This run uses the ASAP7 PDK with modified .lib files. The gates' delay, capacitance and power values were changed, so the results differ from those of the original ASAP7. The other PDK files (.lef, .gds, wire RC) are unchanged.

**config.mk**
```make
export PLATFORM = asap7
export DESIGN_NAME = grf_wb_arbiter_flat
export DESIGN_NICKNAME = d
export VERILOG_FILES = /design/src/rtl/grf_wb_arbiter_pkg.sv /design/src/rtl/grf_wb_arbiter_if.sv /design/src/rtl/grf_wb_arbiter_wb_fifo.sv /design/src/rtl/grf_wb_arbiter.sv /design/src/flat_wrapper.sv
export SDC_FILE = /design/constraint.sdc
export NUM_CORES = 1
export LEC_CHECK = 0
export ABC_AREA = 0
export BC_NLDM_LIB_FILES = /design/modified/asap7sc7p5t_AO_RVT_FF_nldm_211120.lib /design/modified/asap7sc7p5t_INVBUF_RVT_FF_nldm_220122.lib /design/modified/asap7sc7p5t_OA_RVT_FF_nldm_211120.lib /design/modified/asap7sc7p5t_SIMPLE_RVT_FF_nldm_211120.lib /design/modified/asap7sc7p5t_SEQ_RVT_FF_nldm_220123.lib
export BUFFER_PORTS_ARGS = -buffer_cell BUFx2_ASAP7_75t_R
export CORE_MARGIN = 2
export CORE_UTILIZATION = 41
export CORNER = BC
export DETAILED_ROUTE_END_ITERATION = 6
export GPL_TIMING_DRIVEN = 0
export PLACE_DENSITY = 0.66
export SLEW_MARGIN = 20
export SYNTH_ARGS = -nofsm -noshare
export SYNTH_HDL_FRONTEND = slang
export SYNTH_SLANG_ARGS = --single-unit
```
**constraint.sdc**
```tcl
# times in ps, capacitances in fF
create_clock -name clk -period 450 [get_ports clk]
set_input_delay 45 -clock clk [delete_from_list [all_inputs] [get_ports clk]]
set_output_delay 45 -clock clk [all_outputs]
set_load 2 [all_outputs]
```
**src/rtl/grf_wb_arbiter_pkg.sv**
```systemverilog
// Shared types and default sizing for the register-file writeback arbiter.
package grf_wb_arbiter_pkg;

    localparam int unsigned DEFAULT_DEPTH        = 2;
    localparam int unsigned DEFAULT_STARVE_LIMIT = 4;

    // One deferred register-file write; addr == 0 marks an empty or killed write.
    typedef struct packed {
        logic [4:0]  addr;
        logic [31:0] data;
        logic [31:0] pc;
    } wb_entry_t;

endpackage

```
**src/rtl/grf_wb_arbiter_if.sv**
```systemverilog
// Bundle of pipeline, multi-cycle unit, write-port and hazard-query signals.
interface grf_wb_arbiter_if;

    logic [4:0]  pipe_addr;
    logic [31:0] pipe_data;
    logic [31:0] pipe_pc;

    logic        mdu_valid;
    logic [4:0]  mdu_addr;
    logic [31:0] mdu_data;
    logic [31:0] mdu_pc;
    logic        mdu_ready;

    logic [4:0]  w_addr;
    logic [31:0] w_data;
    logic [31:0] w_pc;

    logic        stall_req;

    logic [4:0]  q_addr1;
    logic [4:0]  q_addr2;
    logic        q_busy1;
    logic        q_busy2;

    // Pipeline / result producers and the decode stage.
    modport master (
        output pipe_addr, pipe_data, pipe_pc,
        output mdu_valid, mdu_addr, mdu_data, mdu_pc,
        output q_addr1, q_addr2,
        input  mdu_ready, w_addr, w_data, w_pc, stall_req, q_busy1, q_busy2
    );

    // The arbiter.
    modport slave (
        input  pipe_addr, pipe_data, pipe_pc,
        input  mdu_valid, mdu_addr, mdu_data, mdu_pc,
        input  q_addr1, q_addr2,
        output mdu_ready, w_addr, w_data, w_pc, stall_req, q_busy1, q_busy2
    );

endinterface

```
**src/rtl/grf_wb_arbiter_wb_fifo.sv**
```systemverilog
// Deferred-write queue: circular storage with push, pop, kill-by-address and
// an address-match query over occupied slots.
module wb_fifo
    import grf_wb_arbiter_pkg::*;
#(
    parameter int unsigned DEPTH = DEFAULT_DEPTH,
    localparam int unsigned PTR_W = (DEPTH > 1) ? $clog2(DEPTH) : 1,
    localparam int unsigned CNT_W = $clog2(DEPTH + 1)
) (
    input  logic             clk,
    input  logic             reset,
    input  logic             push,
    input  wb_entry_t        push_entry,
    input  logic             pop,
    input  logic             kill,
    input  logic [4:0]       kill_addr,
    output wb_entry_t        head,
    output logic [CNT_W-1:0] count,
    input  logic [4:0]       match_addr1,
    input  logic [4:0]       match_addr2,
    output logic             match1,
    output logic             match2
);

    wb_entry_t        mem [DEPTH];
    logic [DEPTH-1:0] valid;
    logic [PTR_W-1:0] rd_ptr;
    logic [PTR_W-1:0] wr_ptr;
    logic [CNT_W-1:0] cnt;

    function automatic logic [PTR_W-1:0] ptr_inc(input logic [PTR_W-1:0] p);
        return (p == PTR_W'(DEPTH - 1)) ? '0 : p + PTR_W'(1);
    endfunction

    // Storage and pointer update; a push lands after kill/pop so a full-queue
    // push into the slot being popped keeps the new entry.
    always_ff @(posedge clk or posedge reset) begin
        if (reset) begin
            for (int i = 0; i < DEPTH; i++) mem[i] <= '0;
            valid  <= '0;
            rd_ptr <= '0;
            wr_ptr <= '0;
            cnt    <= '0;
        end else begin
            if (kill) begin
                for (int i = 0; i < DEPTH; i++) begin
                    if (mem[i].addr == kill_addr) mem[i].addr <= '0;
                end
            end
            if (pop) begin
                valid[rd_ptr] <= 1'b0;
                rd_ptr        <= ptr_inc(rd_ptr);
            end
            if (push) begin
                mem[wr_ptr]   <= push_entry;
                valid[wr_ptr] <= 1'b1;
                wr_ptr        <= ptr_inc(wr_ptr);
            end
            case ({push, pop})
                2'b10:   cnt <= cnt + CNT_W'(1);
                2'b01:   cnt <= cnt - CNT_W'(1);
                default: cnt <= cnt;
            endcase
        end
    end

    assign head  = mem[rd_ptr];
    assign count = cnt;

    // Hazard query: a zero address never matches, killed entries hold addr 0.
    always_comb begin
        match1 = 1'b0;
        match2 = 1'b0;
        for (int i = 0; i < DEPTH; i++) begin
            if (valid[i] && match_addr1 != '0 && mem[i].addr == match_addr1) match1 = 1'b1;
            if (valid[i] && match_addr2 != '0 && mem[i].addr == match_addr2) match2 = 1'b1;
        end
    end

endmodule

```
**src/rtl/grf_wb_arbiter.sv**
```systemverilog
// Register-file write-port arbiter: pipeline writes win, deferred multi-cycle
// results drain through a small queue, and a starving queue head requests a
// pipeline bubble.
module grf_wb_arbiter
    import grf_wb_arbiter_pkg::*;
#(
    parameter int unsigned DEPTH        = DEFAULT_DEPTH,
    parameter int unsigned STARVE_LIMIT = DEFAULT_STARVE_LIMIT
) (
    input  logic           clk,
    input  logic           reset,
    grf_wb_arbiter_if.slave bus
);

    localparam int unsigned CNT_W  = $clog2(DEPTH + 1);
    localparam int unsigned WAIT_W = $clog2(STARVE_LIMIT + 1);

    wb_entry_t         head;
    wb_entry_t         push_entry;
    logic [CNT_W-1:0]  count;
    logic              pipe_wr;
    logic              nonempty;
    logic              pop;
    logic              bypass;
    logic              accept;
    logic              push;
    logic              head_live;
    logic [WAIT_W-1:0] wait_q;
    logic [WAIT_W-1:0] wait_d;
    logic              stall_q;
    logic              stall_d;

    wb_fifo #(
        .DEPTH (DEPTH)
    ) u_fifo (
        .clk         (clk),
        .reset       (reset),
        .push        (push),
        .push_entry  (push_entry),
        .pop         (pop),
        .kill        (pipe_wr),
        .kill_addr   (bus.pipe_addr),
        .head        (head),
        .count       (count),
        .match_addr1 (bus.q_addr1),
        .match_addr2 (bus.q_addr2),
        .match1      (bus.q_busy1),
        .match2      (bus.q_busy2)
    );

    // Write-port priority and result acceptance; everything is forced idle in reset.
    always_comb begin
        pipe_wr  = bus.pipe_addr != '0;
        nonempty = count != '0;
        pop      = !reset && !pipe_wr && nonempty;
        bypass   = !reset && !pipe_wr && !nonempty && bus.mdu_valid && bus.mdu_addr != '0;
        // A full queue still accepts when its head leaves this cycle.
        bus.mdu_ready = !reset && ((count < CNT_W'(DEPTH)) || pop || bypass);
        accept   = bus.mdu_valid && bus.mdu_ready;
        // Results to addr 0, or to the register the pipeline writes now, are dropped.
        push     = accept && !bypass && bus.mdu_addr != '0
                   && !(pipe_wr && bus.mdu_addr == bus.pipe_addr);
        push_entry = '{addr: bus.mdu_addr, data: bus.mdu_data, pc: bus.mdu_pc};

        bus.w_addr = '0;
        bus.w_data = '0;
        bus.w_pc   = '0;
        if (reset) begin
            bus.w_addr = '0;
        end else if (pipe_wr) begin
            bus.w_addr = bus.pipe_addr;
            bus.w_data = bus.pipe_data;
            bus.w_pc   = bus.pipe_pc;
        end else if (nonempty) begin
            bus.w_addr = head.addr;
            bus.w_data = head.data;
            bus.w_pc   = head.pc;
        end else if (bypass) begin
            bus.w_addr = bus.mdu_addr;
            bus.w_data = bus.mdu_data;
            bus.w_pc   = bus.mdu_pc;
        end
    end

    // Starvation tracking: count cycles a live head is blocked; the stall request
    // rises once the count has sat at the limit and drops after the head pops.
    always_comb begin
        head_live = nonempty && head.addr != '0;
        wait_d    = wait_q;
        if (pop || !nonempty) begin
            wait_d = '0;
        end else if (head_live && wait_q != WAIT_W'(STARVE_LIMIT)) begin
            wait_d = wait_q + WAIT_W'(1);
        end
        stall_d = stall_q;
        if (pop) begin
            stall_d = 1'b0;
        end else if (wait_q == WAIT_W'(STARVE_LIMIT)) begin
            stall_d = 1'b1;
        end
    end

    // Starvation state registers.
    always_ff @(posedge clk or posedge reset) begin
        if (reset) begin
            wait_q  <= '0;
            stall_q <= 1'b0;
        end else begin
            wait_q  <= wait_d;
            stall_q <= stall_d;
        end
    end

    assign bus.stall_req = stall_q;

endmodule
```
**src/flat_wrapper.sv**
```systemverilog
// flat-port wrapper written by rule: the top's interface ports become plain ports
module grf_wb_arbiter_flat import grf_wb_arbiter_pkg::*;
#(
    parameter int unsigned DEPTH        = DEFAULT_DEPTH,
    parameter int unsigned STARVE_LIMIT = DEFAULT_STARVE_LIMIT
)
  (clk, reset, bus_pipe_addr, bus_pipe_data, bus_pipe_pc, bus_mdu_valid, bus_mdu_addr, bus_mdu_data, bus_mdu_pc, bus_q_addr1, bus_q_addr2, bus_mdu_ready, bus_w_addr, bus_w_data, bus_w_pc, bus_stall_req, bus_q_busy1, bus_q_busy2);
  grf_wb_arbiter_if bus_i ();
  input  logic clk;
  input  logic reset;
  input wire logic [$bits(bus_i.pipe_addr)-1:0] bus_pipe_addr;
  input wire logic [$bits(bus_i.pipe_data)-1:0] bus_pipe_data;
  input wire logic [$bits(bus_i.pipe_pc)-1:0] bus_pipe_pc;
  input wire logic [$bits(bus_i.mdu_valid)-1:0] bus_mdu_valid;
  input wire logic [$bits(bus_i.mdu_addr)-1:0] bus_mdu_addr;
  input wire logic [$bits(bus_i.mdu_data)-1:0] bus_mdu_data;
  input wire logic [$bits(bus_i.mdu_pc)-1:0] bus_mdu_pc;
  input wire logic [$bits(bus_i.q_addr1)-1:0] bus_q_addr1;
  input wire logic [$bits(bus_i.q_addr2)-1:0] bus_q_addr2;
  output wire logic [$bits(bus_i.mdu_ready)-1:0] bus_mdu_ready;
  output wire logic [$bits(bus_i.w_addr)-1:0] bus_w_addr;
  output wire logic [$bits(bus_i.w_data)-1:0] bus_w_data;
  output wire logic [$bits(bus_i.w_pc)-1:0] bus_w_pc;
  output wire logic [$bits(bus_i.stall_req)-1:0] bus_stall_req;
  output wire logic [$bits(bus_i.q_busy1)-1:0] bus_q_busy1;
  output wire logic [$bits(bus_i.q_busy2)-1:0] bus_q_busy2;
  assign bus_i.pipe_addr = bus_pipe_addr;
  assign bus_i.pipe_data = bus_pipe_data;
  assign bus_i.pipe_pc = bus_pipe_pc;
  assign bus_i.mdu_valid = bus_mdu_valid;
  assign bus_i.mdu_addr = bus_mdu_addr;
  assign bus_i.mdu_data = bus_mdu_data;
  assign bus_i.mdu_pc = bus_mdu_pc;
  assign bus_i.q_addr1 = bus_q_addr1;
  assign bus_i.q_addr2 = bus_q_addr2;
  assign bus_mdu_ready = bus_i.mdu_ready;
  assign bus_w_addr = bus_i.w_addr;
  assign bus_w_data = bus_i.w_data;
  assign bus_w_pc = bus_i.w_pc;
  assign bus_stall_req = bus_i.stall_req;
  assign bus_q_busy1 = bus_i.q_busy1;
  assign bus_q_busy2 = bus_i.q_busy2;
  grf_wb_arbiter #(.DEPTH(DEPTH), .STARVE_LIMIT(STARVE_LIMIT)) u_core (.clk(clk), .reset(reset), .bus(bus_i));
endmodule
```
**asap7_excerpts/config.mk**
```make
# Excerpt of asap7/config.mk
# A value set with ?= is a default, which the design's own settings replace.
export DONT_USE_CELLS          = *x1p*_ASAP7* *xp*_ASAP7*
export DONT_USE_CELLS          += SDF* ICG*
export MIN_ROUTING_LAYER       ?= M2
export MIN_CLK_ROUTING_LAYER   ?= M4
export MAX_ROUTING_LAYER       ?= M7
```
**asap7_excerpts/tech.lef**
```lef
# Excerpt of asap7/lef/asap7_tech_1x_201209.lef
LAYER M2
  TYPE ROUTING ;
  DIRECTION HORIZONTAL ;
  WIDTH 0.018 ;
  PITCH 0.045 0.036 ;
END M2
LAYER M3
  TYPE ROUTING ;
  DIRECTION VERTICAL ;
  PITCH 0.036 ;
  WIDTH 0.018 ;
END M3
LAYER M4
  TYPE ROUTING ;
  DIRECTION HORIZONTAL ;
  PITCH 0.048 ;
  WIDTH 0.024 ;
END M4
LAYER M5
  TYPE ROUTING ;
  DIRECTION VERTICAL ;
  PITCH 0.048 ;
  WIDTH 0.024 ;
END M5
LAYER M6
  TYPE ROUTING ;
  DIRECTION HORIZONTAL ;
  PITCH 0.064 ;
  WIDTH 0.032 ;
END M6
LAYER M7
  TYPE ROUTING ;
  DIRECTION VERTICAL ;
  PITCH 0.064 ;
  WIDTH 0.032 ;
  TYPE ROUTING ;
  DIRECTION VERTICAL ;
END M7
# Excerpt of asap7/lef/asap7sc7p5t_28_R_1x_220121a.lef
SITE asap7sc7p5t
  CLASS CORE ;
  SIZE 0.054 BY 0.270 ;
END asap7sc7p5t
```
**asap7_excerpts/setRC.tcl**
```tcl
# Excerpt of asap7/setRC.tcl
# kohm/um and fF/um, for estimates until the routed wires are extracted.
set_layer_rc -layer M2 -resistance 4.62311E-02 -capacitance 1.84542E-01
set_layer_rc -layer M3 -resistance 3.63251E-02 -capacitance 1.53955E-01
set_layer_rc -layer M4 -resistance 2.03083E-02 -capacitance 1.89434E-01
set_layer_rc -layer M5 -resistance 1.93005E-02 -capacitance 1.71593E-01
set_layer_rc -layer M6 -resistance 1.18619E-02 -capacitance 1.76146E-01
set_layer_rc -layer M7 -resistance 1.25311E-02 -capacitance 1.47030E-01
set_wire_rc -signal -resistance 3.23151E-02 -capacitance 1.73323E-01
set_wire_rc -clock -resistance 5.13971E-02 -capacitance 1.44549E-01
```
**asap7_excerpts/modified/cells.lib**
```liberty
/* Modified .lib (not the original ASAP7 values) */
/* An excerpt, not the whole library; the values are the modified ones that the flow read. Cells:
   for some kinds of gate, the type with the most instances after synthesis of run 1. Some cells of
   the worst setup path after layout of run 1 are included. Delay tables are given for some arcs of
   that path, cut to the rows and columns near its slews and loads. Of an arc's conditions, only
   those that set its delay on the path are kept. The other tables are samples, cut to their first
   index points. Units and nominal conditions, the same in each file, are given once. Everything
   else is left out. */
/* /design/modified/asap7sc7p5t_AO_RVT_FF_nldm_211120.lib (modified) */
library (asap7sc7p5t_AO_RVT_FF_nldm_211120) {
  delay_model : table_lookup;
  capacitive_load_unit (1,ff);
  leakage_power_unit : "1pW";
  time_unit : "1ps";
  voltage_unit : "1V";
  nom_voltage : 0.77;
  lu_table_template (delay_template_7x7_x1) {
    variable_1 : input_net_transition;
    variable_2 : total_output_net_capacitance;
  }
  power_lut_template (power_template_7x7_x1) {
    variable_1 : input_transition_time;
    variable_2 : total_output_net_capacitance;
  }
  cell (AO21x1_ASAP7_75t_R) {
    area : 0.08748;
    leakage_power () {
      value : 141.066;
    }
    pin (Y) {
      direction : output;
      function : "(A1 * A2) + (B)";
      max_capacitance : 46.08;
      internal_power () {
        related_pin : "B";
        when : "(!A1 * !A2)";
        rise_power (power_template_7x7_x1) {
          index_1 ("5, 10");
          index_2 ("0.72, 1.44, 2.88");
          values ( \
            "0.129546, 0.13564, 0.140925", \
            "0.123325, 0.12834, 0.133811" \
          );
        }
      }
    }
    pin (A1) {
      direction : input;
      capacitance : 0.74401;
    }
    pin (A2) {
      direction : input;
      capacitance : 0.761008;
    }
    pin (B) {
      direction : input;
      capacitance : 0.761356;
    }
  }
  cell (AO221x1_ASAP7_75t_R) {
    area : 0.1458;
    pin (Y) {
      direction : output;
      function : "(A1 * A2) + (B1 * B2) + (C)";
      max_capacitance : 46.08;
      timing () {
        related_pin : "A2";
        timing_sense : positive_unate;
        timing_type : combinational;
        when : "(A1 * B1 * !B2 * !C)";
        cell_fall (delay_template_7x7_x1) {
          index_1 ("10, 20");
          index_2 ("0.72, 1.44");
          values ( \
            "29.2208, 32.6173", \
            "31.6125, 35.0053" \
          );
        }
      }
    }
    pin (A1) {
      direction : input;
      capacitance : 0.629278;
    }
    pin (A2) {
      direction : input;
      capacitance : 0.588254;
    }
    pin (B1) {
      direction : input;
      capacitance : 0.684522;
    }
    pin (B2) {
      direction : input;
      capacitance : 0.645103;
    }
    pin (C) {
      direction : input;
      capacitance : 0.641294;
    }
  }
}
/* /design/modified/asap7sc7p5t_INVBUF_RVT_FF_nldm_220122.lib (modified) */
library (asap7sc7p5t_INVBUF_RVT_FF_nldm_211120) {
  lu_table_template (delay_template_7x7_x1) {
    variable_1 : input_net_transition;
    variable_2 : total_output_net_capacitance;
  }
  cell (BUFx12f_ASAP7_75t_R) {
    area : 0.26244;
    pin (Y) {
      direction : output;
      function : "A";
      max_capacitance : 368.64;
      timing () {
        related_pin : "A";
        timing_sense : positive_unate;
        timing_type : combinational;
        cell_fall (delay_template_7x7_x1) {
          index_1 ("5, 10, 20, 40");
          index_2 ("5.76, 11.52, 23.04, 46.08");
          values ( \
            "16.6627, 19.0385, 23.0024, 30.0938", \
            "18.8425, 21.2201, 25.214, 32.2591", \
            "22.936, 25.3319, 29.3495, 36.4137", \
            "28.865, 31.3838, 35.5344, 42.7217" \
          );
        }
      }
    }
    pin (A) {
      direction : input;
      capacitance : 2.10742;
    }
  }
  cell (BUFx2_ASAP7_75t_R) {
    area : 0.0729;
    leakage_power () {
      value : 166.999;
    }
    pin (Y) {
      direction : output;
      function : "A";
      max_capacitance : 92.16;
    }
    pin (A) {
      direction : input;
      capacitance : 0.467404;
    }
  }
  cell (INVx1_ASAP7_75t_R) {
    area : 0.04374;
    leakage_power () {
      value : 61.3185;
    }
    pin (Y) {
      direction : output;
      function : "!A";
      max_capacitance : 46.08;
      timing () {
        related_pin : "A";
        timing_sense : negative_unate;
        timing_type : combinational;
        cell_rise (delay_template_7x7_x1) {
          index_1 ("5, 10");
          index_2 ("0.72, 1.44");
          values ( \
            "7.67061, 10.5873", \
            "9.85347, 13.0709" \
          );
        }
      }
    }
    pin (A) {
      direction : input;
      capacitance : 0.635856;
    }
  }
}
/* /design/modified/asap7sc7p5t_OA_RVT_FF_nldm_211120.lib (modified) */
library (asap7sc7p5t_OA_RVT_FF_nldm_211120) {
  lu_table_template (delay_template_7x7_x1) {
    variable_1 : input_net_transition;
    variable_2 : total_output_net_capacitance;
  }
  power_lut_template (power_template_7x7_x1) {
    variable_1 : input_transition_time;
    variable_2 : total_output_net_capacitance;
  }
  cell (OA211x2_ASAP7_75t_R) {
    area : 0.11664;
    pin (Y) {
      direction : output;
      function : "(A1 * B * C) + (A2 * B * C)";
      max_capacitance : 92.16;
      timing () {
        related_pin : "B";
        timing_sense : positive_unate;
        timing_type : combinational;
        when : "(A1 * A2 * C)";
        cell_fall (delay_template_7x7_x1) {
          index_1 ("10, 20");
          index_2 ("1.44, 2.88, 5.76");
          values ( \
            "39.9171, 44.1442, 50.8821", \
            "44.5148, 48.748, 55.4885" \
          );
        }
      }
    }
    pin (A1) {
      direction : input;
      capacitance : 0.432933;
    }
    pin (A2) {
      direction : input;
      capacitance : 0.456335;
    }
    pin (B) {
      direction : input;
      capacitance : 0.349614;
    }
    pin (C) {
      direction : input;
      capacitance : 0.357809;
    }
  }
  cell (OA21x2_ASAP7_75t_R) {
    area : 0.10206;
    leakage_power () {
      value : 198.9;
    }
    pin (Y) {
      direction : output;
      function : "(A1 * B) + (A2 * B)";
      max_capacitance : 92.16;
      internal_power () {
        related_pin : "B";
        when : "(!A1 * A2)";
        rise_power (power_template_7x7_x1) {
          index_1 ("5, 10, 20");
          index_2 ("1.44, 2.88");
          values ( \
            "0.294063, 0.307672", \
            "0.286072, 0.298778", \
            "0.279631, 0.288723" \
          );
        }
      }
    }
    pin (A1) {
      direction : input;
      capacitance : 0.494686;
    }
    pin (A2) {
      direction : input;
      capacitance : 0.518792;
    }
    pin (B) {
      direction : input;
      capacitance : 0.509057;
    }
  }
}
/* /design/modified/asap7sc7p5t_SIMPLE_RVT_FF_nldm_211120.lib (modified) */
library (asap7sc7p5t_SIMPLE_RVT_FF_nldm_250407) {
  lu_table_template (delay_template_7x7) {
    variable_1 : input_net_transition;
    variable_2 : total_output_net_capacitance;
  }
  cell (AND2x4_ASAP7_75t_R) {
    area : 0.1458;
    pin (Y) {
      direction : output;
      function : "(A * B)";
      max_capacitance : 184.32;
      timing () {
        related_pin : "A";
        timing_sense : positive_unate;
        timing_type : combinational;
        cell_fall (delay_template_7x7) {
          index_1 ("20, 40, 80");
          index_2 ("5.76, 11.52, 23.04");
          values ( \
            "22.1486, 26.0862, 33.2725", \
            "27.5185, 31.538, 38.7894", \
            "35.1843, 39.3551, 46.6928" \
          );
        }
      }
    }
    pin (A) {
      direction : input;
      capacitance : 1.36523;
    }
    pin (B) {
      direction : input;
      capacitance : 1.31563;
    }
  }
  cell (AND3x1_ASAP7_75t_R) {
    area : 0.08748;
    cell_leakage_power : 82.5373;
    leakage_power () {
      value : 82.5373;
    }
    pin (Y) {
      direction : output;
      function : "(A * B * C)";
      max_capacitance : 46.08;
    }
    pin (A) {
      direction : input;
      capacitance : 0.79052;
    }
    pin (B) {
      direction : input;
      capacitance : 0.741061;
    }
    pin (C) {
      direction : input;
      capacitance : 0.780955;
    }
  }
  cell (NAND2x1_ASAP7_75t_R) {
    area : 0.08748;
    cell_leakage_power : 121.218;
    leakage_power () {
      value : 121.218;
    }
    pin (Y) {
      direction : output;
      function : "(!A) + (!B)";
      max_capacitance : 46.08;
    }
    pin (A) {
      direction : input;
      capacitance : 0.863184;
    }
    pin (B) {
      direction : input;
      capacitance : 0.86444;
    }
  }
  cell (NAND2x2_ASAP7_75t_R) {
    area : 0.1458;
    pin (Y) {
      direction : output;
      function : "(!A) + (!B)";
      max_capacitance : 92.16;
      timing () {
        related_pin : "A";
        timing_sense : negative_unate;
        timing_type : combinational;
        cell_rise (delay_template_7x7) {
          index_1 ("40, 80, 160");
          index_2 ("1.44, 2.88, 5.76");
          values ( \
            "19.4891, 23.2076, 29.5885", \
            "26.7525, 31.5943, 39.9826", \
            "37.7569, 44.1821, 55.2095" \
          );
        }
      }
    }
    pin (A) {
      direction : input;
      capacitance : 1.67927;
    }
    pin (B) {
      direction : input;
      capacitance : 1.77741;
    }
  }
  cell (NOR2x1_ASAP7_75t_R) {
    area : 0.08748;
    cell_leakage_power : 57.7999;
    leakage_power () {
      value : 57.7999;
    }
    pin (Y) {
      direction : output;
      function : "(!A * !B)";
      max_capacitance : 46.08;
    }
    pin (A) {
      direction : input;
      capacitance : 1.14391;
    }
    pin (B) {
      direction : input;
      capacitance : 1.1594;
    }
  }
  cell (NOR3x1_ASAP7_75t_R) {
    area : 0.16038;
    pin (Y) {
      direction : output;
      function : "(!A * !B * !C)";
      max_capacitance : 46.08;
      timing () {
        related_pin : "A";
        timing_sense : negative_unate;
        timing_type : combinational;
        cell_fall (delay_template_7x7) {
          index_1 ("10, 20, 40, 80");
          index_2 ("2.88, 5.76");
          values ( \
            "14.1177, 21.2887", \
            "17.2769, 24.4972", \
            "22.01, 30.809", \
            "28.3353, 39.89" \
          );
        }
      }
    }
    pin (A) {
      direction : input;
      capacitance : 1.50699;
    }
    pin (B) {
      direction : input;
      capacitance : 1.46631;
    }
    pin (C) {
      direction : input;
      capacitance : 1.42506;
    }
  }
  cell (OR3x1_ASAP7_75t_R) {
    area : 0.08748;
    cell_leakage_power : 108.482;
    leakage_power () {
      value : 108.482;
    }
    pin (Y) {
      direction : output;
      function : "(A) + (B) + (C)";
      max_capacitance : 46.08;
      timing () {
        related_pin : "A";
        timing_sense : positive_unate;
        timing_type : combinational;
        cell_rise (delay_template_7x7) {
          index_1 ("5, 10");
          index_2 ("0.72, 1.44");
          values ( \
            "14.5789, 17.6165", \
            "16.6326, 19.6741" \
          );
        }
      }
    }
    pin (A) {
      direction : input;
      capacitance : 0.666769;
    }
    pin (B) {
      direction : input;
      capacitance : 0.625451;
    }
    pin (C) {
      direction : input;
      capacitance : 0.659193;
    }
  }
  cell (TIEHIx1_ASAP7_75t_R) {
    area : 0.04374;
    cell_leakage_power : 1.28862;
    leakage_power () {
      value : 1.28862;
    }
    pin (H) {
      direction : output;
      function : "1";
    }
  }
  cell (XOR2x2_ASAP7_75t_R) {
    area : 0.16038;
    cell_leakage_power : 168.76;
    leakage_power () {
      value : 168.76;
    }
    pin (Y) {
      direction : output;
      function : "(A * !B) + (!A * B)";
      max_capacitance : 92.16;
      timing () {
        related_pin : "A";
        timing_sense : non_unate;
        timing_type : combinational;
        cell_rise (delay_template_7x7) {
          index_1 ("5, 10");
          index_2 ("1.44, 2.88");
          values ( \
            "36.1452, 40.1905", \
            "38.4412, 42.4929" \
          );
        }
      }
    }
    pin (A) {
      direction : input;
      capacitance : 1.07549;
    }
    pin (B) {
      direction : input;
      capacitance : 1.16828;
    }
  }
}
/* /design/modified/asap7sc7p5t_SEQ_RVT_FF_nldm_220123.lib (modified) */
library (asap7sc7p5t_SEQ_RVT_FF_nldm_220123) {
  lu_table_template (delay_template_7x7) {
    variable_1 : input_net_transition;
    variable_2 : total_output_net_capacitance;
  }
  power_lut_template (passive_power_template_7x1) {
    variable_1 : input_transition_time;
  }
  cell (DFFASRHQNx1_ASAP7_75t_R) {
    area : 0.37908;
    leakage_power () {
      value : 221.178;
    }
    pin (QN) {
      direction : output;
      function : "IQN";
      max_capacitance : 46.08;
      timing () {
        related_pin : "CLK";
        timing_sense : non_unate;
        timing_type : rising_edge;
        cell_fall (delay_template_7x7) {
          index_1 ("10, 20");
          index_2 ("0.72, 1.44, 2.88");
          values ( \
            "69.2594, 76.3998, 87.896", \
            "74.3594, 81.4885, 93.0004" \
          );
        }
      }
    }
    pin (CLK) {
      direction : input;
      capacitance : 0.422648;
      internal_power () {
        when : "(!D * !RESETN * !SETN * !QN)";
        rise_power (passive_power_template_7x1) {
          index_1 ("5, 10");
          values ( \
            "0.34119, 0.336253" \
          );
        }
      }
    }
    pin (D) {
      direction : input;
      capacitance : 0.52368;
    }
    pin (RESETN) {
      direction : input;
      capacitance : 0.674444;
    }
    pin (SETN) {
      direction : input;
      capacitance : 0.978146;
    }
    ff (IQN,IQNN) {
      clear : "!SETN";
      clocked_on : "CLK";
      next_state : "!D";
      preset : "!RESETN";
    }
  }
}
```
The following results are with the modified .lib, not the original.
After elaboration in Yosys (flattened, before gate mapping)

Cells that the tools add are included.

Add/subtract/negate cells: 5
Order comparisons: 8
Equal/unequal tests: 11
Muxes and demuxes: 40
Bitwise logic cells: 5
Reduce and logical (&&, ||, !) cells: 41

Operator list:

| kind                | count |
|---|---|
| $mux 69             | 4 |
| $mux 32             | 8 |
| $bwmux 138          | 1 |
| $mux 138            | 1 |
| $demux 69 s1        | 1 |
| $mux 5              | 8 |
| $eq 5x5->1          | 7 |
| $reduce_bool 5->1   | 5 |
| $logic_and 1x1->1   | 24 |
| $mux 1              | 10 |
| $reduce_bool 2->1   | 4 |
| $mux 3              | 2 |
| $logic_not 1->1     | 5 |
| $ge 2x2->1 const B  | 2 |
| $lt 1x2->1 const B  | 2 |
| $mux 2              | 2 |
| $not 1->2           | 2 |
| $pmux 2 s2          | 1 |
| $add 3x1->3 const B | 1 |
| $eq 3x3->1 const B  | 1 |
| $logic_or 1x1->1    | 3 |
| $ne 3x3->1 const B  | 1 |
| $add 1x1->1 const B | 2 |
| $add 2x1->2 const B | 1 |
| 10 further kinds    | 12 |

Flip-flop bits (word level): 148
Input port bits: 151
Output and inout bits: 73
Logic and storage cells: 122

Depth between registers and ports, before layout

Gate-level depths: netlist of run 1.

Depth after elaboration: 14
Gate-level depth with buffers: 10
Mapped depth without buffers: 5

Cells and area by module

From an unflattened synthesis of run 1, not the netlist that was laid out.

Cells, all modules: 978
Area, all modules: 146.646 um^2

By module, submodules not included:

| module         | instances | cells each | area an instance (um^2) |
|---|---|---|---|
| wb_fifo        | 1         | 697        | 109.627 |
| grf_wb_arbiter | 1         | 281        | 37.019 |

Worst setup path after synthesis of run 1

OpenSTA, ideal clock, no wires.

Path kind: input -> output
Start: in reset
End: out bus_w_data[20]
Arrival: 456.9 ps
Data required time: 405.0 ps
Path slack: -51.9 ps
Cell stages on the path: 5
Cells stage by stage: BUFx2 -> INVx1 -> BUFx2 -> OA211x2 -> BUFx2

Longest elaborated chain between the ends: 9

Ends and longest elaborated chain:

| what                            | line                 | text |
|---|---|---|
| from (decl)                     | flat_wrapper.sv:10   | `input logic reset;` |
| $logic_not 1->1                 | grf_wb_arbiter.sv:56 | `bypass = !reset && !pipe_wr && !nonempty && bus.mdu_valid && bus.mdu_addr != '0;` |
| $logic_and 1x1->1 (4 in series) | grf_wb_arbiter.sv:56 |  |
| $mux 32                         | grf_wb_arbiter.sv:78 | `end else if (bypass) begin` |
| $mux 32                         | grf_wb_arbiter.sv:74 | `end else if (nonempty) begin` |
| $mux 32                         | grf_wb_arbiter.sv:70 | `end else if (pipe_wr) begin` |
| $mux 32 (*)                     | grf_wb_arbiter.sv:68 | `if (reset) begin` |
| to (decl)                       | flat_wrapper.sv:22   | `output wire logic [$bits(bus_i.w_data)-1:0] bus_w_data;` |

Every way passes the cells marked *; elsewhere a longest branch is shown, timed or not.

Worst setup path after layout of run 1

Start: reg u_core.u_fifo.cnt[0], in the netlist u_core.u_fifo.count[0]
End: out bus_w_data[18]

Longest elaborated chain between the ends: 9

Ends and longest elaborated chain:

| what                            | line                         | text |
|---|---|---|
| from (decl)                     | grf_wb_arbiter_wb_fifo.sv:29 | `logic [CNT_W-1:0] cnt;` |
| from (signal assigned)          | grf_wb_arbiter_wb_fifo.sv:60 | `2'b10: cnt <= cnt + CNT_W'(1);` |
| from (signal assigned)          | grf_wb_arbiter_wb_fifo.sv:61 | `2'b01: cnt <= cnt - CNT_W'(1);` |
| from (signal assigned)          | grf_wb_arbiter_wb_fifo.sv:62 | `default: cnt <= cnt;` |
| $reduce_bool 2->1 (*)           | grf_wb_arbiter.sv:54         | `nonempty = count != '0;` |
| $logic_not 1->1                 | grf_wb_arbiter.sv:56         |  |
| $logic_and 1x1->1 (3 in series) | grf_wb_arbiter.sv:56         |  |
| $mux 32                         | grf_wb_arbiter.sv:78         |  |
| $mux 32 (*)                     | grf_wb_arbiter.sv:74         |  |
| $mux 32 (*)                     | grf_wb_arbiter.sv:70         |  |
| $mux 32 (*)                     | grf_wb_arbiter.sv:68         |  |

Marks and branches as above.

Use of the excerpt's cells after synthesis of run 1

Cells by type:

| cell                          | count | total area (um^2) |
|---|---|---|
| BUFx2                         | 157   | 11.445 |
| DFFASRHQNx1                   | 148   | 56.104 |
| AO21x1                        | 146   | 12.772 |
| OA21x2                        | 136   | 13.880 |
| INVx1                         | 136   | 5.949 |
| NOR2x1                        | 79    | 6.911 |
| OR3x1                         | 68    | 5.949 |
| OA211x2                       | 67    | 7.815 |
| AO221x1                       | 64    | 9.331 |
| XOR2x2                        | 26    | 4.170 |
| AND3x1                        | 9     | 0.787 |
| NAND2x1                       | 6     | 0.525 |
| NOR3x1                        | 1     | 0.160 |
| TIEHIx1                       | 1     | 0.044 |
| types not in the excerpt (20) | 75    | 9.244 |
| total                         | 1119  | 145.086 |

Slew, load and delay along the final worst setup path of run 1

Extracted parasitics: loads include the wires, and delays are computed at the effective capacitance, not at the whole load.

Path kind: register -> output
Clock arrival at the launching flip-flop: 81.4 ps

Arc by arc:

| cell        | timing arc | edge in and out | input wire delay (ps) | input slew (ps) | fanout | output load (fF) | cell delay (ps) | output arrival (ps) |
|---|---|---|---|---|---|---|---|---|
| DFFASRHQNx1 | CLK to QN  | rise to fall    | 0.0                   | 16.4            | 2      | 2.33             | 86.7            | 168.1 |
| NAND2x2     | A to Y     | fall to rise    | 0.2                   | 44.3            | 2      | 2.52             | 23.1            | 191.3 |
| NOR3x1      | A to Y     | rise to fall    | 0.3                   | 24.6            | 3      | 3.07             | 18.8            | 210.4 |
| AND2x4      | A to Y     | fall to fall    | 0.2                   | 26.4            | 6      | 7.16             | 24.0            | 234.6 |
| BUFx12f     | A to Y     | fall to fall    | 2.4                   | 15.9            | 10     | 11.54            | 22.7            | 259.7 |
| BUFx12f     | A to Y     | fall to fall    | 0.4                   | 13.8            | 10     | 8.40             | 20.5            | 280.6 |
| AO221x1     | A2 to Y    | fall to fall    | 3.0                   | 14.9            | 1      | 0.91             | 31.2            | 314.8 |
| OA211x2     | B to Y     | fall to fall    | 0.1                   | 13.4            | 1      | 0.53             | 38.8            | 353.7 |
| BUFx2       | A to Y     | fall to fall    | 0.0                   | 13.2            | 1      | 0.54             | 19.9            | 373.7 |
| BUFx2       | A to Y     | fall to fall    | 0.0                   | 6.7             | 1      | 2.59             | 21.1            | 394.8 |

Arrival: 395.3 ps
Data required time: 405.0 ps
Path slack: 9.7 ps

The following results are with the modified .lib, not the original.
==> flow_metrics.env, run 1 <==
export IMPL_status="completed"
export IMPL_die_h_um=22.8
export IMPL_cts_buffer_depth=2
export IMPL_drv_cap=0
export IMPL_crit_arrival_ps=395
export IMPL_crit_path_cell_trace="NAND2x2 -> NOR3x1 -> AND2x4 -> BUFx12f -> BUFx12f -> AO221x1 -> OA211x2 -> BUFx2 -> BUFx2"
export IMPL_core_area_um2=349
export IMPL_power_density_nw_per_um2=17800
export IMPL_gp_congestion=0.568
export IMPL_p_switching_mw=1.05
export IMPL_first_global_vias=11600
export IMPL_syn_avg_cell_area_um2=0.130
export IMPL_fillCellCount=1986
export IMPL_grt_usage_pct=10.0
export IMPL_die_w_um=22.8
export IMPL_wirelength_mm=4.50
export IMPL_place_ws_ps=14.1
export IMPL_worst_pin_slew_ps=103
export IMPL_synth_main_ff_cell="DFFASRHQNx1"
export IMPL_htreeDepth=4
export IMPL_hold_path_class="in -> reg"
export IMPL_skew_ps=5.00
export IMPL_clkPwrFrac_pct=18.8
export IMPL_multi_input_area_um2=69.4
export IMPL_grt_overflow=0
export IMPL_async_flop_share_pct=100
export IMPL_max_slew_margin_rel_pct=67.9
export IMPL_swShare_pct=31.0
export IMPL_leakage_nw=161
export IMPL_cts_root_buf="BUFx4"
export IMPL_grt_pass1_wl_mm=6.73
export IMPL_via_per_inst=7.24
export IMPL_crit_required_ps=405
export IMPL_rows=69
export IMPL_timing_rr_end="u_core.u_fifo.mem[58]$_DFFE_PP0P_"
export IMPL_r2r_slack_ps=95
export IMPL_seq_power_share_pct=30.1
export IMPL_drtIter0Drc=391
export IMPL_postRouteAntennaNets=0
export IMPL_nets=1794
export IMPL_syn_inst=1119
export IMPL_path_delay_family="flip-flops"
export IMPL_cp_endpoint="bus_w_data[18]"
export IMPL_path_buf_inv=4
export IMPL_ys_ff_latch=148
export IMPL_hpwl_mm=3.26
export IMPL_peakVddDrop_v=0.00474
export IMPL_n_antenna_cell=0
export IMPL_route_detailed_drc=0
export IMPL_fin_crit_sh_pct=97.9
export IMPL_synth_top_area_share_pct=38.7
export IMPL_p_comb_share_pct=51.2
export IMPL_setup_tns_ps=0
export IMPL_grt_max_degree=60
export IMPL_fmax_mhz=2270
export IMPL_initial_core_util_pct=41.6
export IMPL_cts_tree="built"
export IMPL_reg2regPathDepth=9
export IMPL_crit_type="reg -> out"
export IMPL_first_pass_iters=6
export IMPL_maxSlewViolCount=0
export IMPL_worstSetupStartpoint="u_core.u_fifo.count[0]$_DFFE_PP0P_"
export IMPL_clk_transition_reported_paths_ps=18
export IMPL_netlist_area_um2=145
export IMPL_crit_path_end_kind="output port"
export IMPL_yosysUniqueCellTypes=34
export IMPL_yosysWarnings=1
export IMPL_num_vias=13000
export IMPL_regArea_um2=56.1
export IMPL_finalHoldViolCount=0
export IMPL_cts_buffers=17
export IMPL_setup_ws_ps=9.65
export IMPL_drive_gt1_share_pct=49.8
export IMPL_synthTopCellsByArea="DFFASRHQNx1 39%, OA21x2 9.6%, AO21x1 8.8%, BUFx2 7.9%, AO221x1 6.4%"
export IMPL_clkSinkCount=148
export IMPL_setup_viol=0
export IMPL_synth_area_leader_cell="DFFASRHQNx1"
export IMPL_critPathSlowestCell="DFFASRHQNx1"
export IMPL_wl_per_cell_um=2.51
export IMPL_crit_fanout=10
export IMPL_place_port_buffers=217
export IMPL_syn2layout_area_growth_pct=30.7
export IMPL_ys_seq_area_share_pct=38.7
export IMPL_startpoint_type="register"
export IMPL_crit_reg2reg_launch="u_core.u_fifo.count[1]$_DFFE_PP0P_"
export IMPL_io_pins=224
export IMPL_critPathMaxStageDelay_ps=87
export IMPL_cp_depth=9
export IMPL_min_period_ps=440
export IMPL_dieArea_um2=520
export IMPL_clock_latency_ps=83
export IMPL_p_int_mw=2.33
==> per-stage QoR <==
step / instances / hold slack [ps] / total power [mW] / area (um2) / util [%]
2_1_floorplan: 1266 / 44.1 / 2.45 / 152 / -
6_report: 1794 / 1.99 / 3.38 / 190 / 54.3
5_1_grt: 1794 / 0.577 / 3.47 / 190 / 54.3
3_5_place_dp: 1623 / 68.9 / 2.67 / 172 / 49.3
3_3_place_gp: 1621 / 68.5 / 2.66 / 171 / 49.1
4_1_cts: 1790 / 0.180 / 3.36 / 189 / 54.1
==> cell type report <==
cell class | count | area share (%)
Multi-Input combinational cell | 658 | 36.6
Sequential cell | 148 | 29.6
Timing Repair Buffer | 358 | 14.1
Buffer | 176 | 7.81
Tie cell | 148 | 3.42
Inverter | 136 | 3.14
Clock buffer | 22 | 2.55
Tap cell | 138 | 2.12
Clock inverter | 10 | 0.685
==> power by group through the flow <==
stage | logic, mW | clock network (mW) | registers, mW
floorplan | 1.43 | 0 | 1.02
global placement | 1.62 | 0 | 1.03
detailed placement | 1.64 | 0 | 1.03
CTS | 1.71 | 0.635 | 1.02
global route | 1.79 | 0.649 | 1.03
finish | 1.73 | 0.633 | 1.02
==> how the worst min path moves through the flow <==
stage,cells past startpoint,endpoint,from
global placement,2,u_core.u_fifo.mem[80]$_DFFE_PP0P_,bus_mdu_pc[11]
detailed placement,2,u_core.u_fifo.mem[78]$_DFFE_PP0P_,bus_mdu_pc[9]
floorplan,1,u_core.u_fifo.mem[64]$_DFF_PP0_,bus_mdu_addr[0]
global route,3,u_core.u_fifo.mem[69]$_DFFE_PP0P_,bus_mdu_pc[0]
CTS,3,u_core.u_fifo.mem[66]$_DFF_PP0_,bus_mdu_addr[2]
finish,3,u_core.u_fifo.mem[67]$_DFF_PP0_,bus_mdu_addr[3]
==> worst register-to-register path: stages (launching register included) <==
cell and delay, ps:
DFFASRHQNx1 72, BUFx3 26, BUFx3 23, INVx1 16
AOI21x1 22, NAND3x1 46, BUFx3 45, NOR2x2 21
BUFx2 39, OA21x2 36
==> logic make-up after synthesis <==
group	count (synthesis)	share of synthesized area, %
AND/OR/NAND/NOR	190	11.8
buffers and inverters	312	13.5
other	1	0.0301
AO/OA/AOI/OAI	429	31.6
flip-flops	148	38.7
XOR/XNOR	39	4.31
==> flip-flops by register name, summed over array words and instances (netlist names) <==
signal	cells
u_core.u_fifo.mem	138
u_core.u_fifo.rd_ptr	1
u_core.u_fifo.wr_ptr	1
u_core.wait_q	3
u_core.u_fifo.valid	2
u_core.u_fifo.count	2
u_core.bus.stall_req	1
==> cells in the mapped netlist, types with 2 or more instances <==
cell type    instances
BUFx2              157
DFFASRHQNx1        148
AO21x1             146
INVx1              136
OA21x2             136
NOR2x1              79
OR3x1               68
OA211x2             67
AO221x1             64
XOR2x2              26
XNOR2x2             13
AND3x1               9
BUFx6f               8
AND2x2               7
AOI21x1              7
BUFx3                7
NAND2x1              6
AND4x1               5
AND5x1               4
BUFx4f               4
AO222x2              3
OR4x1                3
AO22x1               2
AO32x1               2
OR2x2                2
OR5x1                2
==> cell usage in the layout (no fill, tap or decap), types with 6 or more instances in the layout <==
master,netlist,routed
AND2x2,7,6
AND3x1,9,9
AO21x1,146,146
AO221x1,64,64
AOI21x1,7,7
BUFx10,0,16
BUFx2,157,492
BUFx3,7,15
BUFx4f,4,12
BUFx6f,8,12
DFFASRHQNx1,148,148
INVx1,136,136
NOR2x1,79,79
OA211x2,67,67
OA21x2,136,136
OR3x1,68,68
TIEHIx1,1,148
XNOR2x2,13,13
XOR2x2,26,26
==> per-layer routing <==
metal  GRT usage [%]  wire length [um]  up-vias
M7                 0                 0        -
M6                 0                 0        0
M5              2.76               176        4
M4              3.17               544      163
M3              19.5              2100     1054
M2              23.5              1670     7053
M1                 -                 -     4710
==> what timing repair did <==
item                       CTS  global route
setup endpoints to repair   69            50
hold buffers               132             3
resized for setup           32            10
cloned                       0             0
hold endpoints to repair   102             3
setup buffers                3             1
pin swaps                    1             1
Note: power is estimated with default switching activity, not from simulation.
==> run 2: changes to the inputs <==
Settings changed: CORE_ASPECT_RATIO set to 0.7.
The following results are with the modified .lib, not the original.
==> flow_metrics.env, run 2 (same netlist as run 1, synthesis figures left out) <==
export IMPL_final_cell_mix="428 x BUFx2, 148 x DFFASRHQNx1, 148 x TIEHIx1"
export IMPL_grt_usage_pct=10.0
export IMPL_fmax_mhz=2290
export IMPL_syn2layout_area_growth_pct=28.2
export IMPL_crit_type="reg -> out"
export IMPL_drtIter0Drc=430
export IMPL_reg_top3="u_core.u_fifo.mem: 138 flops, u_core.wait_q: 3 flops"
export IMPL_max_slew_margin_rel_pct=63.0
export IMPL_regMostFlops="u_core.u_fifo.mem"
export IMPL_hold_path_class="in -> reg"
export IMPL_final_cell_area_um2=186
export IMPL_maxSlewViolCount=0
export IMPL_finalHoldViolCount=0
export IMPL_cts_buffers=17
export IMPL_skew_ps=5.17
export IMPL_crit_path_end_kind="output port"
export IMPL_clk_transition_reported_paths_ps=13
export IMPL_crit_arrival_ps=392
export IMPL_startpoint_type="register"
export IMPL_setup_viol=0
export IMPL_worst_pin_slew_ps=118
export IMPL_crit_required_ps=405
export IMPL_drv_cap=0
export IMPL_io_pins=224
export IMPL_place_area_um2=171
export IMPL_grt_max_degree=67
export IMPL_cts_tree="built"
export IMPL_nets=1731
export IMPL_hpwl_mm=3.31
export IMPL_grt_pass1_wl_mm=6.53
export IMPL_first_global_vias=11200
export IMPL_core_area_um2=345
export IMPL_place_ws_ps=17.2
export IMPL_num_vias=12900
export IMPL_final_common_cell="BUFx2"
export IMPL_largest_register_ffs=138
export IMPL_setup_ws_ps=12.8
export IMPL_crit_fanout=10
export IMPL_dieArea_um2=523
export IMPL_n_antenna_cell=0
export IMPL_leakage_nw=159
export IMPL_clkSinkCount=148
export IMPL_grt_overflow=0
export IMPL_cts_root_buf="BUFx8"
export IMPL_rows=57
export IMPL_postRouteAntennaNets=0
export IMPL_first_pass_iters=4
export IMPL_wirelength_mm=4.48
export IMPL_die_w_um=26.5
export IMPL_wl_per_cell_um=2.62
export IMPL_min_period_ps=437
export IMPL_initial_core_util_pct=42.1
export IMPL_status="completed"
export IMPL_route_detailed_drc=0
export IMPL_clock_latency_ps=76
export IMPL_cts_buffer_depth=2
export IMPL_die_h_um=19.7
export IMPL_peakVddDrop_v=0.00539
export IMPL_drive_gt1_share_pct=47.8
export IMPL_fin_crit_sh_pct=97.2
export IMPL_fillCellCount=1859
export IMPL_place_port_buffers=217
export IMPL_htreeDepth=4
export IMPL_gp_congestion=0.583
export IMPL_via_per_inst=7.57
export IMPL_power_density_nw_per_um2=19200
==> run 2: critical path: stages (launching register included) <==
cell and delay [ps]:
DFFASRHQNx1 86, NAND2x2 23, NOR3x1 21, AND2x4 25
BUFx6f 24, BUFx12f 23, AO221x1 31, OA211x2 39
BUFx2 20, BUFx2 21
==> run 2: path summary, 6_finish.rpt <==
kind,startpoint,endpoint,slack (ps),cells past startpoint
min reg2reg,u_core.bus.stall_req$_DFFE_PP0P_,u_core.bus.stall_req$_DFFE_PP0P_,73,1
min in group asynchronous,reset,u_core.u_fifo.mem[31]$_DFFE_PP0P_,41,3
max,u_core.u_fifo.count[0]$_DFFE_PP0P_,bus_w_data[18],13,9
max in group asynchronous,reset,u_core.u_fifo.mem[85]$_DFFE_PP0P_,301,4
min,bus_mdu_pc[27],u_core.u_fifo.mem[96]$_DFFE_PP0P_,3,3
max reg2reg,u_core.u_fifo.count[1]$_DFFE_PP0P_,u_core.u_fifo.mem[15]$_DFFE_PP0P_,99,9
==> run 2: area by class of cell <==
cell class	instances	area (um2)	area share [%]
tap	114	3.32	1.79
clock buffer	23	7.25	3.90
sequential	148	56.1	30.2
buffer	175	14.7	7.88
multi-input combinational	658	69.4	37.3
clock inverter	9	0.642	0.345
timing repair buffer	296	22.1	11.9
inverter	136	5.95	3.20
tie	148	6.47	3.48
==> run 2: per-stage QoR <==
step	utilization (%)	cells	hold slack, ps	total power [mW]	setup TNS, ps
after floorplan	-	1266	44.1	2.45	0
after global placement	49.5	1597	68.6	2.66	-295
after detailed placement	49.7	1599	68.8	2.67	0
after CTS	53.7	1706	0.0105	3.55	-0.289
after global routing	53.9	1707	0.405	3.67	-0.895
final	53.9	1707	3.45	3.58	0
==> run 2: what timing repair did <==
| action | CTS | global route |
|---|---|---|
| setup endpoints to repair | 66 | 64 |
| hold buffers | 72 | 1 |
| gates resized for setup | 16 | 26 |
| hold endpoints to repair | 73 | 1 |
| pin swaps | 1 | 1 |
| setup buffers | 3 | 1 |
==> run 2: metal layers <==
layer,routed length [um],vias to the layer above,GRT usage (%)
M7,0,-,0
M6,0,0,0
M1,-,4584,-
M2,1680,7087,23.8
M3,2030,1057,19.1
M5,235,0,3.37
M4,532,192,2.86
==> run 2: where the power goes <==
part           internal [mW]  switching (mW)
logic                   1.00           0.716
registers              0.895           0.123
clock network          0.634           0.207
==> run 3: changes to the inputs <==
Settings changed: RECOVER_POWER set to 50, SLEW_MARGIN 20 to 30.
The following results are with the modified .lib, not the original.
==> flow_metrics.env, run 3 (same netlist as run 1, synthesis figures left out) <==
export IMPL_status="completed"
export IMPL_min_period_ps=440
export IMPL_htreeDepth=4
export IMPL_power_density_nw_per_um2=18600
export IMPL_route_detailed_drc=0
export IMPL_max_slew_margin_rel_pct=18.5
export IMPL_swShare_pct=30.6
export IMPL_cts_tree="built"
export IMPL_setup_viol=0
export IMPL_startpoint_type="register"
export IMPL_wl_m4_um=513
export IMPL_p_comb_share_pct=49.9
export IMPL_fillCellCount=1909
export IMPL_place_area_um2=171
export IMPL_crit_type="reg -> out"
export IMPL_leakage_nw=155
export IMPL_clock_latency_ps=77
export IMPL_clk_transition_reported_paths_ps=14
export IMPL_crit_path_cell_trace="NAND2x2 -> NOR3x1 -> AND2x4 -> BUFx6f -> BUFx12f -> AO221x1 -> OA211x2 -> BUFx2 -> BUFx2"
export IMPL_crit_fanout=10
export IMPL_core_area_um2=345
export IMPL_reg_top3="u_core.u_fifo.mem: 138 flops, u_core.wait_q: 3 flops"
export IMPL_gp_congestion=0.583
export IMPL_p_switching_mw=1.05
export IMPL_regMostFlops="u_core.u_fifo.mem"
export IMPL_drive_gt1_share_pct=47.9
export IMPL_grt_pass1_wl_mm=6.57
export IMPL_hpwl_mm=3.32
export IMPL_initial_core_util_pct=42.1
export IMPL_io_pins=224
export IMPL_nets=1738
export IMPL_dp_cells=1599
export IMPL_final_common_cell="BUFx2"
export IMPL_syn2layout_area_growth_pct=27.2
export IMPL_skew_ps=5.01
export IMPL_crit_required_ps=405
export IMPL_critPathMostFrequentCell="BUFx2"
export IMPL_die_h_um=19.7
export IMPL_n_antenna_cell=0
export IMPL_rsz0062_at_grt="no"
export IMPL_p_int_mw=2.38
export IMPL_die_w_um=26.5
export IMPL_finalHoldViolCount=0
export IMPL_wl_per_cell_um=2.63
export IMPL_postRouteAntennaNets=0
export IMPL_wl_m2_mm=1.70
export IMPL_first_global_vias=11300
export IMPL_cts_buffer_depth=2
export IMPL_via_per_inst=7.57
export IMPL_largest_register_ffs=138
export IMPL_first_pass_iters=6
export IMPL_drtIter0Drc=414
export IMPL_routed_wl_m3_mm=2.05
export IMPL_peakVddDrop_v=0.00472
export IMPL_clkSinkCount=148
export IMPL_grt_overflow=0
export IMPL_whs_ps=2.24
export IMPL_clkPwrFrac_pct=20.3
export IMPL_final_cell_mix="441 x BUFx2, 148 x DFFASRHQNx1, 148 x TIEHIx1"
export IMPL_setup_ws_ps=9.94
export IMPL_hold_path_class="in -> reg"
export IMPL_seq_power_share_pct=29.8
export IMPL_cts_root_buf="BUFx8"
export IMPL_place_port_buffers=217
export IMPL_worst_pin_slew_ps=261
export IMPL_drv_cap=0
export IMPL_grt_max_degree=67
export IMPL_crit_arrival_ps=395
export IMPL_rows=57
export IMPL_wirelength_mm=4.51
export IMPL_fin_crit_sh_pct=97.8
export IMPL_grt_usage_pct=10.1
export IMPL_fmax_mhz=2270
export IMPL_maxSlewViolCount=0
export IMPL_final_cell_area_um2=185
export IMPL_num_vias=13000
export IMPL_critPathMaxStageDelay_ps=85
export IMPL_place_ws_ps=18.5
export IMPL_critPathSlowestCell="DFFASRHQNx1"
export IMPL_stdcell_count=1714
export IMPL_cts_buffers=17
export IMPL_dieArea_um2=523
export IMPL_fin_util_pct=53.5
export IMPL_crit_path_end_kind="output port"
run 3: metrics by stage:
step,power [mW],TNS (ps)
global route,3.52,0
floorplan,2.45,0
finish,3.43,0
detailed placement,2.67,0
CTS,3.41,-4.48
global placement,2.66,-295
run 3: layout make-up:
type | count | area, um2 | area share (%)
multi-input cells | 658 | 69.4 | 37.6
flip-flops and latches | 148 | 56.1 | 30.4
repair buffers | 303 | 22.4 | 12.1
plain buffers | 175 | 14.4 | 7.81
tie cells | 148 | 6.47 | 3.51
inverters | 136 | 5.95 | 3.22
clock buffers | 20 | 5.61 | 3.04
well taps | 114 | 3.32 | 1.80
clock inverters | 12 | 0.919 | 0.498
run 3: worst paths after layout:
| path | startpoint | to | slack (ps) | depth (start not counted) |
|---|---|---|---|---|
| max in group asynchronous | reset | u_core.u_fifo.mem[106]$_DFFE_PP0P_ | 200 | 4 |
| setup / recovery | u_core.u_fifo.count[0]$_DFFE_PP0P_ | bus_w_data[18] | 10 | 9 |
| hold / removal | bus_mdu_pc[18] | u_core.u_fifo.mem[87]$_DFFE_PP0P_ | 2 | 3 |
| hold reg to reg | u_core.bus.stall_req$_DFFE_PP0P_ | u_core.bus.stall_req$_DFFE_PP0P_ | 73 | 1 |
| setup reg to reg | u_core.u_fifo.count[0]$_DFFE_PP0P_ | u_core.u_fifo.mem[130]$_DFFE_PP0P_ | 59 | 8 |
| min in group asynchronous | reset | u_core.u_fifo.mem[70]$_DFFE_PP0P_ | 57 | 3 |
run 3: power by group through the flow:
stage / Clock (mW) / Sequential, mW / Combinational (mW)
6_report: 0.697 / 1.02 / 1.71
5_1_grt: 0.719 / 1.03 / 1.77
4_1_cts: 0.700 / 1.02 / 1.69
3_5_place_dp: 0 / 1.03 / 1.64
2_1_floorplan: 0 / 1.02 / 1.43
3_3_place_gp: 0 / 1.03 / 1.62
run 3: timing repair:
action | 4_1_cts | 5_1_grt
hold buffers | 75 | 5
endpoints found under the setup margin | 66 | 64
setup buffers | 3 | 1
gates resized for setup | 18 | 22
pin swaps | 1 | 1
endpoints found under the hold margin | 73 | 5
run 3: worst max-delay path: cells and delay by family (launching register included):
kind                   cells  cell delay (ps)
AND/OR/NAND/NOR            3               70
buffers and inverters      4               88
AO/OA/AOI/OAI              2               70
flip-flops                 1               85
run 3: metal layers:
metal / global-route usage [%] / vias to the layer above
M1: - / 4598
M2: 23.9 / 7141
M3: 19.1 / 1034
M4: 2.98 / 199
M5: 3.35 / 2
M6: 0 / 0
M7: 0 / -
